$ cat src/rtl/robot_pkg.sv
// Shared move codes, opcode/heading/state types and field size for the robot command sequencer.
package robot_pkg;

  localparam logic [2:0] MOVE_STAY  = 3'b000;
  localparam logic [2:0] MOVE_FWD   = 3'b111;
  localparam logic [2:0] MOVE_BWD   = 3'b011;
  localparam logic [2:0] MOVE_LEFT  = 3'b101;
  localparam logic [2:0] MOVE_RIGHT = 3'b110;

  localparam int FIELD_SIZE = 7;

  typedef enum logic [1:0] {
    OP_FWD   = 2'b00,
    OP_BWD   = 2'b01,
    OP_LEFT  = 2'b10,
    OP_RIGHT = 2'b11
  } opcode_e;

  typedef enum logic [1:0] {
    HD_W = 2'b00,
    HD_N = 2'b01,
    HD_E = 2'b10,
    HD_S = 2'b11
  } heading_e;

  typedef enum logic [1:0] {
    ST_IDLE  = 2'b00,
    ST_ISSUE = 2'b01,
    ST_GAP   = 2'b10
  } state_e;

  function automatic logic [2:0] move_code(input opcode_e op);
    case (op)
      OP_FWD:  move_code = MOVE_FWD;
      OP_BWD:  move_code = MOVE_BWD;
      OP_LEFT: move_code = MOVE_LEFT;
      default: move_code = MOVE_RIGHT;
    endcase
  endfunction

endpackage

$ cat src/rtl/robot_cmd_sequencer_if.sv
// Valid/ready command channel between a command producer and the sequencer.
interface robot_cmd_sequencer_if;
  import robot_pkg::*;

  logic    cmd_valid;
  opcode_e cmd;
  logic    cmd_ready;

  modport master (output cmd_valid, output cmd, input cmd_ready);
  modport slave  (input cmd_valid, input cmd, output cmd_ready);

endinterface

$ cat src/rtl/robot_cmd_fifo.sv
// Small first-word-fall-through command FIFO; head is visible combinationally for evaluation.
module robot_cmd_fifo #(
  parameter int unsigned DEPTH = 4
) (
  input  logic       clk_i,
  input  logic       rstn_i,
  input  logic       push_i,
  input  logic [1:0] din_i,
  input  logic       pop_i,
  output logic [1:0] dout_o,
  output logic       full_o,
  output logic       empty_o
);

  localparam int unsigned AW = $clog2(DEPTH);

  logic [1:0]  r_mem [DEPTH];
  logic [AW:0] r_wr_ptr;
  logic [AW:0] r_rd_ptr;
  logic        w_wr_en;
  logic        w_rd_en;

  assign w_wr_en = push_i && !full_o;
  assign w_rd_en = pop_i && !empty_o;

  always_ff @(posedge clk_i) begin
    if (w_wr_en) r_mem[r_wr_ptr[AW-1:0]] <= din_i;
  end

  // Extra pointer MSB distinguishes full from empty when the indices match.
  always_ff @(posedge clk_i or negedge rstn_i) begin
    if (!rstn_i) begin
      r_wr_ptr <= '0;
      r_rd_ptr <= '0;
    end else begin
      if (w_wr_en) r_wr_ptr <= r_wr_ptr + (AW+1)'(1);
      if (w_rd_en) r_rd_ptr <= r_rd_ptr + (AW+1)'(1);
    end
  end

  assign empty_o = (r_wr_ptr == r_rd_ptr);
  assign full_o  = (r_wr_ptr[AW] != r_rd_ptr[AW]) &&
                   (r_wr_ptr[AW-1:0] == r_rd_ptr[AW-1:0]);
  assign dout_o  = r_mem[r_rd_ptr[AW-1:0]];

endmodule

$ cat src/rtl/robot_cmd_sequencer.sv
// Buffers motion commands, validates them against the 7x7 field and obstacles,
// and issues each legal one as a single-cycle move code followed by a STAY gap.
module robot_cmd_sequencer
  import robot_pkg::*;
#(
  parameter int unsigned DEPTH = 4,
  parameter logic [2:0]  X0    = 3'd5,
  parameter logic [2:0]  Y0    = 3'd1,
  parameter logic [1:0]  H0    = 2'b01
) (
  input  logic                        clk_i,
  input  logic                        rstn_i,
  input  logic                        enable_i,
  robot_cmd_sequencer_if.slave        cmd_if,
  input  logic                        clr_err_i,
  input  logic                        motor_status_i,
  input  logic                        tracker_status_i,
  output logic                        motor_on_o,
  output logic [2:0]                  move_o,
  output logic [2:0]                  pos_x_o,
  output logic [2:0]                  pos_y_o,
  output logic [1:0]                  heading_o,
  output logic                        busy_o,
  output logic                        err_o,
  output logic [7:0]                  reject_cnt_o
);

  state_e     r_state;
  state_e     w_state_next;
  logic [2:0] r_move_code;
  logic [2:0] r_pos_x;
  logic [2:0] r_pos_y;
  heading_e   r_heading;
  logic       r_motor_on;
  logic       r_err;
  logic [7:0] r_reject_cnt;

  logic [1:0] w_head;
  logic       w_full;
  logic       w_empty;
  opcode_e    w_op;
  logic [3:0] w_dx;
  logic [3:0] w_dy;
  logic [3:0] w_tx;
  logic [3:0] w_ty;
  logic       w_in_field;
  logic       w_legal;
  logic       w_pop;
  logic       w_accept;
  logic       w_reject;

  robot_cmd_fifo #(.DEPTH(DEPTH)) u_fifo (
    .clk_i   (clk_i),
    .rstn_i  (rstn_i),
    .push_i  (cmd_if.cmd_valid),
    .din_i   (cmd_if.cmd),
    .pop_i   (w_pop),
    .dout_o  (w_head),
    .full_o  (w_full),
    .empty_o (w_empty)
  );

  assign cmd_if.cmd_ready = !w_full;
  assign w_op = opcode_e'(w_head);

  // Unit step along the heading in 4-bit two's complement; a -1 from 0 wraps to 15 and fails the range test.
  always_comb begin
    w_dx = 4'd0;
    w_dy = 4'd0;
    case (r_heading)
      HD_W:    w_dx = 4'hF;
      HD_N:    w_dy = 4'd1;
      HD_E:    w_dx = 4'd1;
      default: w_dy = 4'hF;
    endcase
    if (w_op == OP_BWD) begin
      w_dx = 4'd0 - w_dx;
      w_dy = 4'd0 - w_dy;
    end
  end

  assign w_tx       = {1'b0, r_pos_x} + w_dx;
  assign w_ty       = {1'b0, r_pos_y} + w_dy;
  assign w_in_field = (w_tx < 4'(FIELD_SIZE)) && (w_ty < 4'(FIELD_SIZE));
  assign w_legal    = (w_op == OP_LEFT) || (w_op == OP_RIGHT) ||
                      (w_in_field && !((w_op == OP_FWD) && tracker_status_i));

  assign w_pop    = (r_state == ST_IDLE) && !w_empty && motor_status_i;
  assign w_accept = w_pop && w_legal;
  assign w_reject = w_pop && !w_legal;

  always_ff @(posedge clk_i or negedge rstn_i) begin
    if (!rstn_i) r_state <= ST_IDLE;
    else         r_state <= w_state_next;
  end

  always_comb begin
    w_state_next = r_state;
    case (r_state)
      ST_IDLE:  if (w_accept) w_state_next = ST_ISSUE;
      ST_ISSUE: w_state_next = ST_GAP;
      default:  w_state_next = ST_IDLE;
    endcase
  end

  always_comb begin
    move_o = MOVE_STAY;
    if (r_state == ST_ISSUE) move_o = r_move_code;
    busy_o = (r_state != ST_IDLE) || !w_empty;
  end

  always_ff @(posedge clk_i or negedge rstn_i) begin
    if (!rstn_i) begin
      r_move_code  <= MOVE_STAY;
      r_pos_x      <= X0;
      r_pos_y      <= Y0;
      r_heading    <= heading_e'(H0);
      r_motor_on   <= 1'b0;
      r_err        <= 1'b0;
      r_reject_cnt <= 8'd0;
    end else begin
      r_motor_on <= enable_i;
      if (w_accept) begin
        r_move_code <= move_code(w_op);
        case (w_op)
          OP_LEFT:  r_heading <= heading_e'(r_heading - 2'd1);
          OP_RIGHT: r_heading <= heading_e'(r_heading + 2'd1);
          default: begin
            r_pos_x <= w_tx[2:0];
            r_pos_y <= w_ty[2:0];
          end
        endcase
      end
      // Clear wins over a rejection landing in the same cycle.
      if (clr_err_i)     r_err <= 1'b0;
      else if (w_reject) r_err <= 1'b1;
      if (w_reject && (r_reject_cnt != 8'hFF)) r_reject_cnt <= r_reject_cnt + 8'd1;
    end
  end

  assign motor_on_o   = r_motor_on;
  assign pos_x_o      = r_pos_x;
  assign pos_y_o      = r_pos_y;
  assign heading_o    = r_heading;
  assign err_o        = r_err;
  assign reject_cnt_o = r_reject_cnt;

endmodule

$ cat src/flat_wrapper.sv
// flat-port wrapper written by rule: the top's interface ports become plain ports
module robot_cmd_sequencer_flat import robot_pkg::*;
#(
  parameter int unsigned DEPTH = 4,
  parameter logic [2:0]  X0    = 3'd5,
  parameter logic [2:0]  Y0    = 3'd1,
  parameter logic [1:0]  H0    = 2'b01
)
  (clk_i, rstn_i, enable_i, clr_err_i, motor_status_i, tracker_status_i, motor_on_o, move_o, pos_x_o, pos_y_o, heading_o, busy_o, err_o, reject_cnt_o, cmd_if_cmd_valid, cmd_if_cmd, cmd_if_cmd_ready);
  robot_cmd_sequencer_if cmd_if_i ();
  input  logic clk_i;
  input  logic rstn_i;
  input  logic enable_i;
  input  logic clr_err_i;
  input  logic motor_status_i;
  input  logic tracker_status_i;
  output logic motor_on_o;
  output logic [2:0] move_o;
  output logic [2:0] pos_x_o;
  output logic [2:0] pos_y_o;
  output logic [1:0] heading_o;
  output logic busy_o;
  output logic err_o;
  output logic [7:0] reject_cnt_o;
  input wire logic [$bits(cmd_if_i.cmd_valid)-1:0] cmd_if_cmd_valid;
  input wire logic [$bits(cmd_if_i.cmd)-1:0] cmd_if_cmd;
  output wire logic [$bits(cmd_if_i.cmd_ready)-1:0] cmd_if_cmd_ready;
  assign cmd_if_i.cmd_valid = cmd_if_cmd_valid;
  assign cmd_if_i.cmd = cmd_if_cmd;
  assign cmd_if_cmd_ready = cmd_if_i.cmd_ready;
  robot_cmd_sequencer #(.DEPTH(DEPTH), .X0(X0), .Y0(Y0), .H0(H0)) u_core (.clk_i(clk_i), .rstn_i(rstn_i), .enable_i(enable_i), .cmd_if(cmd_if_i), .clr_err_i(clr_err_i), .motor_status_i(motor_status_i), .tracker_status_i(tracker_status_i), .motor_on_o(motor_on_o), .move_o(move_o), .pos_x_o(pos_x_o), .pos_y_o(pos_y_o), .heading_o(heading_o), .busy_o(busy_o), .err_o(err_o), .reject_cnt_o(reject_cnt_o));
endmodule
$ cat config.mk
export PLATFORM = asap7
export DESIGN_NAME = robot_cmd_sequencer_flat
export DESIGN_NICKNAME = d
export VERILOG_FILES = /design/src/rtl/robot_pkg.sv /design/src/rtl/robot_cmd_sequencer_if.sv /design/src/rtl/robot_cmd_fifo.sv /design/src/rtl/robot_cmd_sequencer.sv /design/src/flat_wrapper.sv
export SDC_FILE = /design/constraint.sdc
export NUM_CORES = 1
export LEC_CHECK = 0
export ABC_CLOCK_PERIOD_IN_PS = 670
export BUFFER_PORTS_ARGS = -buffer_cell BUFx2_ASAP7_75t_R
export CORE_MARGIN = 2
export CORE_UTILIZATION = 40
export CORNER = TC
export CTS_CLUSTER_SIZE = 14
export DETAILED_ROUTE_END_ITERATION = 12
export SYNTH_ARGS = -nofsm -noshare
export SYNTH_HDL_FRONTEND = slang
export SYNTH_SLANG_ARGS = --single-unit
$ cat constraint.sdc
# times in ps, capacitances in fF
create_clock -name clk_i -period 670 [get_ports clk_i]
set_clock_uncertainty 15 [all_clocks]
set_input_delay 67 -clock clk_i [delete_from_list [all_inputs] [get_ports clk_i]]
set_output_delay 67 -clock clk_i [all_outputs]
set_load 10 [all_outputs]
==> summary.md, run 1 <==
Setup violations remaining at the end of the flow were counted as 0. Height of the die: 13.0 um. For this design the top-level I/O count stands at 32. The detailed-routing iteration count for the pre-antenna-repair pass came out at 2. The commonest non-fill, non-tap cell in the layout was BUFx2_ASAP7_75t_R. The logs give 0 for the final antenna diode count and 42.1% for the starting density of the core. The run gives 7.63% as the M3 global-route usage. The critical path start-end classification was reg -> reg. Share of the clock period used by the worst path after layout: 86.5%. Detailed-route wire length per cell: 1.57 um. The final routed wirelength across all metal layers is 557 um.

The worst-case IR drop observed on VDD is 3.28 mV. In this run the power density over the cells is 14200 nW/um2. The worst setup path is captured at a flop. The number of instances in the synthesized netlist is 228, and the transition time at the pin with the least slew margin is 137 ps. The number of violations of the max-capacitance limit is 0, and the largest net degree at the start of global routing is 30. Data on the critical path arrives at its endpoint at 602 ps.

Summed over all cells, the static leakage comes to 25.8 nW. In the global route stage, overall resource usage came out at 4.17%. Cells with a size suffix above 1 make up 31.3% of the layout. The global routing stage identified its most utilized layer as M2. The run gives 0 as the final count of pins violating max slew.

For the worst-skew pair, the clock arrives at the later sink with an insertion delay of 53 ps. The fraction of post-synthesis cell area in the top cell type by area is 33.7%. After filler insertion, the fill cell instance count of the layout stands at 414.

The core region is 77.4 um2. Derived from the worst setup path, the maximum achievable clock frequency is 1730 MHz. The post-synthesis cell type with the largest combined area is DFFASRHQNx1_ASAP7_75t_R. The final route contains 2071 vias.

The worst pin sits at a relative slew slack of 57.3%. In this run the remaining antenna-violating nets after routing total 0. Setup slack on the critical path of the routed design comes to 90.6 ps. The tree is rooted in a BUFx2_ASAP7_75t_R. Setup total negative slack on the finished layout was measured at 0 ps. TritonCTS built the clock tree. The number of input and output port buffers inserted was 31. The post-synthesis to final-layout area growth was 17.7%; the detailed placement HPWL was 432 um. The H-tree generated during clock tree synthesis spans 2 levels. The sequential area share after synthesis is 40.8%, and the post-synth design cell area is 32.6 um2. The combinational cell fraction of total power was 64.0%. The clock-pin slew reported for the worst setup and hold paths after clock tree synthesis was 36 ps; the share of async-settable or async-resettable flops after synthesis was 78.4%. The run gives 0 as the count of unresolved DRC violations after routing. The net count reported at finish was 300; the row count was 32. Primary flip-flop cell chosen by synthesis mapping: DFFASRHQNx1_ASAP7_75t_R. For the DRC violation total after the first TritonRoute iteration, the log shows 67.

The worst setup path is launched from a flop. The average cell area after synthesis was 0.143 um2. Yosys attributes the largest share of cell area to DFFASRHQNx1_ASAP7_75t_R (34%), XNOR2x2_ASAP7_75t_R (11%), DFFHQNx1_ASAP7_75t_R (7.1%), AO21x1_ASAP7_75t_R (4.8%), AND3x1_ASAP7_75t_R (4.6%). The die covers 170 um2. The total congestion overflow after global routing was 0. Post-CTS timing repair inserted 0 buffers for setup.

Gates resized during post-CTS repair numbered 0. The floorplan step set the die width to 13.0 um. In the routed layout, each cell is associated on average with a via count of 5.83.

Number of buffers between clock root and the deepest sink: 2. Worst min-delay path category: in -> reg. The tools report the required time reported for the critical path endpoint as 693 ps.

Counting the buffers created by CTS gives 5. Net switching is 48.0% of the power. The global placement routability congestion was 0.547; the fraction of power consumed by sequential logic was 27.1%. Number of global-route vias before repair: 1848. In this run the worst path has a maximum fanout of 19.

The clock drives 37 sinks. After synthesis, the netlist uses 34 different library cells. For this run, global-route usage on M4 was measured as 1.71%. At the placement stage, the worst setup path has a slack of 96.5 ps. Setup repair after global routing left no endpoint under its margin. In this run the power spent charging and discharging nets is 0.263 mW. The tools report the count of endpoints failing hold in the final timing report as 0. The flow ran to the end, and the final reports show no timing, DRC or antenna violations. The worst path needs 579 ps of the cycle, external delays included.

The M2 usage in global routing is 9.89%, and the minimum setup slack among reg-to-reg paths is 91 ps. Of the total power, the clock network draws 8.9%. Leaving out fill and tap cells, the most frequent cells in the layout are BUFx2_ASAP7_75t_R (38), INVx1_ASAP7_75t_R (34), DFFASRHQNx1_ASAP7_75t_R (29), TIEHIx1_ASAP7_75t_R (29), XNOR2x2_ASAP7_75t_R (23).

The internal power component is 0.284 mW, and the number of warnings reported in the yosys synthesis log is 1. The run gives 921 um as the wire length of the first global-routing pass. Synthesis inferred 37 register bits.
[timing repair]
item | in CTS | in global routing
endpoints found under the hold margin | 2 | 0
hold buffers | 2 | 0
setup endpoints to repair | 0 | 0
[power groups by stage]
stage / logic (mW) / registers [mW] / clock network (mW)
after detailed placement: 0.351 / 0.151 / 0
after global placement: 0.349 / 0.151 / 0
after floorplan: 0.337 / 0.140 / 0
after global routing: 0.365 / 0.151 / 0.0520
after CTS: 0.352 / 0.148 / 0.0499
final: 0.350 / 0.148 / 0.0486
[worst paths after layout]
| kind | endpoint | startpoint | depth (start not counted) |
|---|---|---|---|
| setup / recovery | u_core.pos_x_o[2] | u_core.u_fifo.r_rd_ptr[1] | 13 |
| hold / removal | u_core.motor_on_o | enable_i | 2 |
| setup reg to reg | u_core.pos_x_o[2] | u_core.u_fifo.r_rd_ptr[1] | 13 |
| hold reg to reg | u_core.err_o | u_core.err_o | 1 |
| max in group asynchronous | u_core.heading_o[0] | rstn_i | 1 |
| min in group asynchronous | u_core.pos_x_o[1] | rstn_i | 1 |
[sequential cells by signal (all words and copies together), names as in the netlist]
name and count:
u_core.r_state 2, u_core.pos_y_o 3, u_core.r_move_code 3, u_core.motor_on_o 1, u_core.reject_cnt_o 8, u_core.u_fifo.r_wr_ptr 3, u_core.pos_x_o 3, u_core.u_fifo.r_mem 8
u_core.u_fifo.r_rd_ptr 3, u_core.err_o 1, u_core.heading_o 2
[kinds of logic (layout without fill, tap and decap cells)]
family,Yosys count,count (layout),share of synthesized area (%)
other,1,29,0.134
xor gates and xnor gates,27,27,13.4
AOI/OAI and AO/OA,42,42,15.2
adders and majority gates,1,1,0.626
buffers and inverters,40,75,6.75
DFF,37,37,40.8
and+or+nand+nor,80,80,23.1
[synthesized netlist by cell type, types with 2 or more instances]
master and number:
AND2x2_ASAP7_75t_R 8, AND3x1_ASAP7_75t_R 17, AND4x1_ASAP7_75t_R 4, AO211x2_ASAP7_75t_R 2
AO21x1_ASAP7_75t_R 18, AO22x1_ASAP7_75t_R 2, AOI211x1_ASAP7_75t_R 3, AOI21x1_ASAP7_75t_R 7
BUFx2_ASAP7_75t_R 3, DFFASRHQNx1_ASAP7_75t_R 29, DFFHQNx1_ASAP7_75t_R 8, INVx1_ASAP7_75t_R 34
NAND2x1_ASAP7_75t_R 9, NOR2x1_ASAP7_75t_R 15, OA211x2_ASAP7_75t_R 5, OA21x2_ASAP7_75t_R 2
OR2x2_ASAP7_75t_R 4, OR3x1_ASAP7_75t_R 12, OR4x1_ASAP7_75t_R 6, OR5x1_ASAP7_75t_R 2
XNOR2x1_ASAP7_75t_R 2, XNOR2x2_ASAP7_75t_R 23, XOR2x2_ASAP7_75t_R 2
[stage by stage]
stage | hold WS, ps | cells | area [um2] | util, % | total power [mW]
floorplan | 25.3 | 256 | 33.9 | - | 0.477
global placement | 42.4 | 345 | 37.3 | 48.1 | 0.501
detailed placement | 43.0 | 345 | 37.3 | 48.1 | 0.502
CTS | 8.19 | 355 | 38.4 | 49.6 | 0.550
global route | 6.17 | 355 | 38.4 | 49.6 | 0.569
finish | 9.61 | 355 | 38.4 | 49.6 | 0.547
[cell type report]
class	count	area, um2	area share [%]
clock buffer	7	0.919	2.39
tap	64	1.87	4.86
clock inverter	1	0.0729	0.190
inverter	34	1.49	3.87
timing repair buffer	33	2.41	6.26
tie	29	1.27	3.30
multi-input combinational	150	17.1	44.4
sequential	37	13.3	34.7
[layer usage]
layer / vias to the layer above / routed length (um)
M7: - / 0
M6: 0 / 0
M5: 0 / 18
M4: 23 / 44
M3: 91 / 252
M2: 1110 / 241
M1: 847 / -
[critical path, stage by stage, from the launching register on]
cell	delay [ps]
DFFASRHQNx1_ASAP7_75t_R	95
INVx1_ASAP7_75t_R	30
AO211x2_ASAP7_75t_R	36
OA211x2_ASAP7_75t_R	50
XNOR2x1_ASAP7_75t_R	36
AND2x2_ASAP7_75t_R	34
FAx1_ASAP7_75t_R	36
XNOR2x2_ASAP7_75t_R	46
AND3x1_ASAP7_75t_R	18
INVx1_ASAP7_75t_R	8
OR3x1_ASAP7_75t_R	17
AND5x2_ASAP7_75t_R	70
AND4x1_ASAP7_75t_R	44
XNOR2x2_ASAP7_75t_R	25
(Power assumes the default switching activity.)
==> run 2: changes to the inputs <==
CTS_BUF_LIST = BUFx4_ASAP7_75t_R   (was unset)
==> run 2 against run 1 <==
Non-clock buffer count unchanged. First-iteration DRC count increased by 3.0%. Clock power decreased by 21%. Global-route usage about the same. Sequential power about the same. Maximum frequency increased by 0.56%. Clock-buffer cell count decreased by 2. Sequential share of layout area increased by 0.24 points. Flip-flop and latch count unchanged. Cell count unchanged. Die area unchanged. Critical endpoint unchanged. Highest routed layer unchanged.
==> summary.md, run 2 (synthesis results as in run 1) <==
The worst-case headroom to the max-slew limit is 57.6%. After global routing the overflow that remains totals 0. Leaving out fill and tap cells, the most frequent cells in the layout are INVx1_ASAP7_75t_R (34), BUFx2_ASAP7_75t_R (33), DFFASRHQNx1_ASAP7_75t_R (29), TIEHIx1_ASAP7_75t_R (29), XNOR2x2_ASAP7_75t_R (23). Summed over all nets, the half-perimeter wirelength after detailed placement is 432 um. The full die area is 170 um2, and the largest stage delay on the critical path is 91 ps. The row count is 32, and the wire length of the first global-routing pass is 917 um. The via count was 2075. After detailed routing, the number of vias per cell comes to 5.85. The leakage dissipation is 25.3 nW, and the share of the clock period used by the worst path after layout is 86.0%. The clock network latency to the later pin of the worst-skew pair is 56 ps, and the final setup TNS is 0 ps. Critical path endpoint category: a flop. The run gives 0 as the total of endpoints with negative setup slack in the final report. Summed over all layers, the routed wires come to 557 um. After detailed routing, the number of remaining DRC violations is 0. The starting density of the core was 42.1%.

The run gives 0 as the number of violations of the max-capacitance limit. The clock tree synthesis step divided the H-tree into 2 levels. Once routing completed, OpenROAD measured the worst setup slack at 93.8 ps. After detailed routing, the average wire length per cell comes to 1.57 um. From left edge to right edge, the die measures 13.0 um.

The number of global-route vias before repair is 1840, and the final critical-path required period is 576 ps. Critical path start-end classification: reg -> reg. The run finished with clean final reports. The final antenna diode count was 0; the number of fill cells was 416. Global routing consumed, over all layers together, 4.15% of the routing resources. Together, buffers and inverters on the worst path number 2. Height of the die: 13.0 um.

The root buffer cell chosen for the clock tree is BUFx4_ASAP7_75t_R. Grouping stages by cell kind, the critical path spends the most delay in simple AND/OR/NAND/NOR gates. During I/O placement, the number of pins put on the boundary was 32. The transition time at the pin with the least slew margin works out to 136 ps.

For the largest net degree at the start of global routing, the log shows 30. For the worst setup slack after placement, the log shows 96.5 ps. STA classifies the critical path startpoint as a flop. The run gives 2 as the number of buffers between clock root and the deepest sink.

The signal on the critical path passes through INVx1 -> AO211x2 -> OA211x2 -> XNOR2x1 -> AND2x2 -> FAx1 -> XNOR2x2 -> AND3x1 -> INVx1 -> OR3x1 -> AND5x2 -> AND4x1 -> XNOR2x2. The clock drives 37 sinks. After clock tree synthesis, the clock-pin slew on the worst setup and hold paths is 23 ps. The largest fanout on the critical path works out to 19. The sum of M4 wire segment lengths after detailed routing was 44 um; the maximum clock frequency was 1740 MHz. After the first detailed-routing iteration, the DRC count stood at 69.

Total power density per cell area: 14100 nW/um2. The global placement routability congestion came out at 0.547. Cell type of the slowest stage on the worst timing path: DFFASRHQNx1_ASAP7_75t_R.

Once detail routing completed, the nets flagged for antenna violations numbered 0. M2 wire length: 240 um. For the post-CTS setup-driven buffer insertion count, the log shows 0. TritonCTS built the clock tree. The run gives 2.81 mV as the worst IR drop on VDD. For the TritonCTS buffer count, the log shows 5. The data arrival time of the critical path was 601 ps.

Setup repair after global routing left no endpoint under its margin. Final count of pins violating max slew: 0. The required time reported for the critical path endpoint was 694 ps. For this run, the detailed router's first-pass iteration total came to 2.

The library cell used most frequently in the layout, excluding fill and tap cells, is INVx1_ASAP7_75t_R. After detailed routing, the M3 layer carries 253 um of wire. The net count reported at finish was 300.

The path class of the tightest hold or removal check is in -> reg. The number of input and output port buffers inserted works out to 31. Of the cells placed in the final design, the portion with a size suffix greater than 1 is 31.3%. Compared with the post-synthesis result, the final layout area differs by 16.9%. The count of endpoints failing hold in the final timing report was 0; the core region area was 77.4 um2.
==> run 2: cell types whose count changed in the layout (fill, tap and decap cells not counted), sizes merged <==
cell / change
INV: +2
BUF: -2
==> run 2: power breakdown <==
group / switching, mW / leakage, nW / total (mW) / internal, mW
clock: 0.0230 / 0.827 / 0.0383 / 0.0152
combinational: 0.202 / 17.4 / 0.350 / 0.147
sequential: 0.0368 / 7.12 / 0.149 / 0.112
==> run 2: final timing paths <==
kind	from	end	slack (ps)	cells after the start
min in group asynchronous	rstn_i	u_core.pos_x_o[1]	16	1
min	enable_i	u_core.motor_on_o	12	2
max	u_core.u_fifo.r_rd_ptr[1]	u_core.pos_x_o[2]	94	13
max reg2reg	u_core.u_fifo.r_rd_ptr[1]	u_core.pos_x_o[2]	94	13
max in group asynchronous	rstn_i	u_core.heading_o[0]	561	1
min reg2reg	u_core.err_o	u_core.err_o	42	1
==> run 2: repair_timing <==
item | 4_1_cts | 5_1_grt
endpoints found under the hold margin | 2 | 0
gates resized for setup | 0 | 0
hold buffers | 2 | 0
==> run 2: per-layer routing <==
layer	up-vias	part of all wire (%)	global-route usage, %
M7	-	0	0
M6	0	0	0
M5	0	3.2	1.19
M4	24	7.9	1.64
M3	85	45	7.59
M2	1119	43	9.87
M1	847	-	-
==> run 2: layout make-up <==
type	count	area (um2)	share of cell area, %
clock buffers	5	0.510	1.34
clock inverters	3	0.219	0.573
inverters	34	1.49	3.90
multi-input cells	150	17.1	44.7
flip-flops and latches	37	13.3	34.9
well taps	64	1.87	4.89
tie cells	29	1.27	3.33
repair buffers	33	2.41	6.31
==> run 2: metrics by stage <==
stage               hold slack [ps]  instance area, um2  power (mW)  utilization [%]  cells
floorplan                      25.3                33.9       0.477                -    256
global route                   10.3                38.1       0.559             49.2    355
finish                         12.0                38.1       0.536             49.2    355
detailed placement             43.0                37.3       0.502             48.1    345
global placement               42.4                37.3       0.501             48.1    345
CTS                            10.7                38.1       0.540             49.2    355
==> run 3: changes to the inputs <==
CORE_UTILIZATION = 55   (was 40)
PLACE_DENSITY = 0.78   (was unset)
==> run 3 against run 2 <==
Clock-buffer cell count did not move. First-iteration DRC count decreased by 35%. Register-to-register slack hardly changed. Utilization increased by 19 points. Cell count is 2.8% lower. Total power grew 0.48%. Largest cell class unchanged.
==> summary.md, run 3 (synthesis results as in run 1) <==
The flow ran to the end, and the final reports show no timing, DRC or antenna violations. Clock tree synthesis found a total of 37 sinks. The clock-pin slew reported for the worst setup and hold paths after clock tree synthesis came out at 25 ps. The leakage dissipation was 25.4 nW. By startpoint and endpoint, the worst setup path is classified as reg -> reg. Traced cell by cell, the critical path runs through INVx1 -> AO211x2 -> OA211x2 -> XNOR2x1 -> AND2x2 -> FAx1 -> XNOR2x2 -> AND3x1 -> INVx1 -> OR3x1 -> AND5x2 -> AND4x1 -> XNOR2x2. The detailed placement HPWL is 426 um, and the worst-case headroom to the max-slew limit is 55.5%.

Commonest non-fill, non-tap cell in the layout: INVx1_ASAP7_75t_R. The total power density per cell area works out to 14200 nW/um2. The logs give 4.99% for the total global-route track usage and 2150 for the via count.

The later pin in the worst-skew pair is clocked with a latency of 57 ps. The final count of pins violating max slew is 0. After the first detailed-routing iteration, the DRC count stood at 45. After routing the design area is 37.9 um2.

TritonCTS built the clock tree. The final antenna diode count came out at 0. The congestion estimate from routability-driven global placement came to 0.539. The share of the clock period used by the worst path after layout was 86.1%; the total of endpoints with negative setup slack in the final report was 0. Once detail routing completed, the nets flagged for antenna violations numbered 0. The net count of the finished layout is 300. Setup repair after global routing left no endpoint under its margin.

The height of the die was 11.7 um; the final critical-path required period was 577 ps. The post-synthesis to final-layout area growth was 16.1%. The run gives 137 um2 as the full die area.

The worst hold path belongs to the class in -> reg. The largest stage delay on the critical path is 92 ps. The largest fanout on the critical path was 19.

The run gives 0 as the count of endpoints failing hold in the final timing report. At the pin with the least slew margin, the transition time is 142 ps. The detailed-route wire length per cell came out at 1.59 um. Data on the critical path is required at its endpoint by 695 ps. After routing, the total negative slack on setup checks comes to 0 ps.

After detailed placement, the total cell area comes to 37.0 um2. The count of unresolved DRC violations after routing is 0. The number of global-route vias before repair is 1903. The first TritonRoute pass finished after 2 iterations. The row count is 27.

The die outline width works out to 11.7 um. After global routing the overflow that remains totals 0. Entering global routing, the biggest net connects 30 pins.

CTS built an H-tree with a depth of 2. In this run, CTS created clock tree buffers numbering 5. In the layout the commonest cells are INVx1_ASAP7_75t_R (34), BUFx2_ASAP7_75t_R (33), DFFASRHQNx1_ASAP7_75t_R (29), TIEHIx1_ASAP7_75t_R (29), XNOR2x2_ASAP7_75t_R (23).

The number of input and output port buffers inserted was 31. The slowest stage of the critical path is the DFFASRHQNx1_ASAP7_75t_R cell. The ratio of cells with drive above 1 in the final layout works out to 31.3%.

The tools report the number of violations of the max-capacitance limit as 0. The first global-routing pass estimated 902 um of wire. No sink is reached through more buffers than the 2 on the longest clock path.

The logs give 55.5 um2 for the core region area and 602 ps for the data arrival time of the critical path. The final routed wirelength across all metal layers is 549 um. The post-CTS setup-driven buffer insertion count was 0. STA classifies the critical path endpoint as a flop. The root buffer cell chosen for the clock tree is BUFx4_ASAP7_75t_R. The initial utilization of the core area, before any placement, comes to 58.8%.

Across the VDD grid, the largest voltage drop is 3.02 mV. The maximum clock frequency is 1730 MHz, and the via-per-instance ratio is 6.23. Startpoint class of the critical path: a flop. Pin placement for this block handled 32 I/O pins.
[run 3: worst paths after layout]
kind | from | to | slack [ps] | cells after the start
max | u_core.u_fifo.r_rd_ptr[1] | u_core.pos_x_o[1] | 93 | 13
min | enable_i | u_core.motor_on_o | 11 | 2
max reg2reg | u_core.u_fifo.r_rd_ptr[1] | u_core.pos_x_o[1] | 93 | 13
min reg2reg | u_core.err_o | u_core.err_o | 42 | 1
max in group asynchronous | rstn_i | u_core.pos_x_o[2] | 562 | 1
min in group asynchronous | rstn_i | u_core.heading_o[1] | 11 | 1
[run 3: report_power, final]
part | switching, mW | internal, mW
Sequential | 0.0378 | 0.112
Clock | 0.0242 | 0.0158
Combinational | 0.202 | 0.147
Total | 0.264 | 0.275
[run 3: worst max-delay path, delay by kind of cell, from the launching register on]
kind / cells / cell delay, ps
compound gates: 2 / 86
simple gates: 5 / 184
flops: 1 / 92
fa+ha+maj: 1 / 37
xor+xnor: 3 / 107
buf+inv: 2 / 38
[run 3: timing repair]
action | 4_1_cts | 5_1_grt
endpoints found under the hold margin | 2 | 0
hold buffers | 2 | 0
resized for setup | 0 | 0
[run 3: per-layer routing]
layer	global-route usage (%)	vias to the layer above	routed length (um)	part of all wire, %
M7	0	-	0	0
M1	-	847	-	-
M5	1.50	0	16	2.9
M4	1.90	24	37	6.7
M6	0	0	0	0
M2	11.6	1194	230	42
M3	9.34	85	266	48
[run 3: cell type report]
| cell class | count | area [um2] |
|---|---|---|
| fill | 309 | 17.6 |
| multi-input combinational | 150 | 17.1 |
| sequential | 37 | 13.3 |
| timing repair buffer | 33 | 2.41 |
| tap | 54 | 1.57 |
| inverter | 34 | 1.49 |
| tie | 29 | 1.27 |
| clock buffer | 5 | 0.510 |
| clock inverter | 3 | 0.262 |
[run 3: per-stage QoR]
stage | instances | hold WS [ps] | total power [mW] | setup slack [ps] | utilization [%]
5_1_grt | 345 | 9.40 | 0.559 | 75.7 | 68.3
3_3_place_gp | 335 | 42.4 | 0.498 | 108 | 66.6
3_5_place_dp | 335 | 43.2 | 0.501 | 98.9 | 66.6
2_1_floorplan | 256 | 25.3 | 0.477 | 140 | -
4_1_cts | 345 | 9.93 | 0.540 | 95.0 | 68.3
6_report | 345 | 11.0 | 0.539 | 93.2 | 68.3
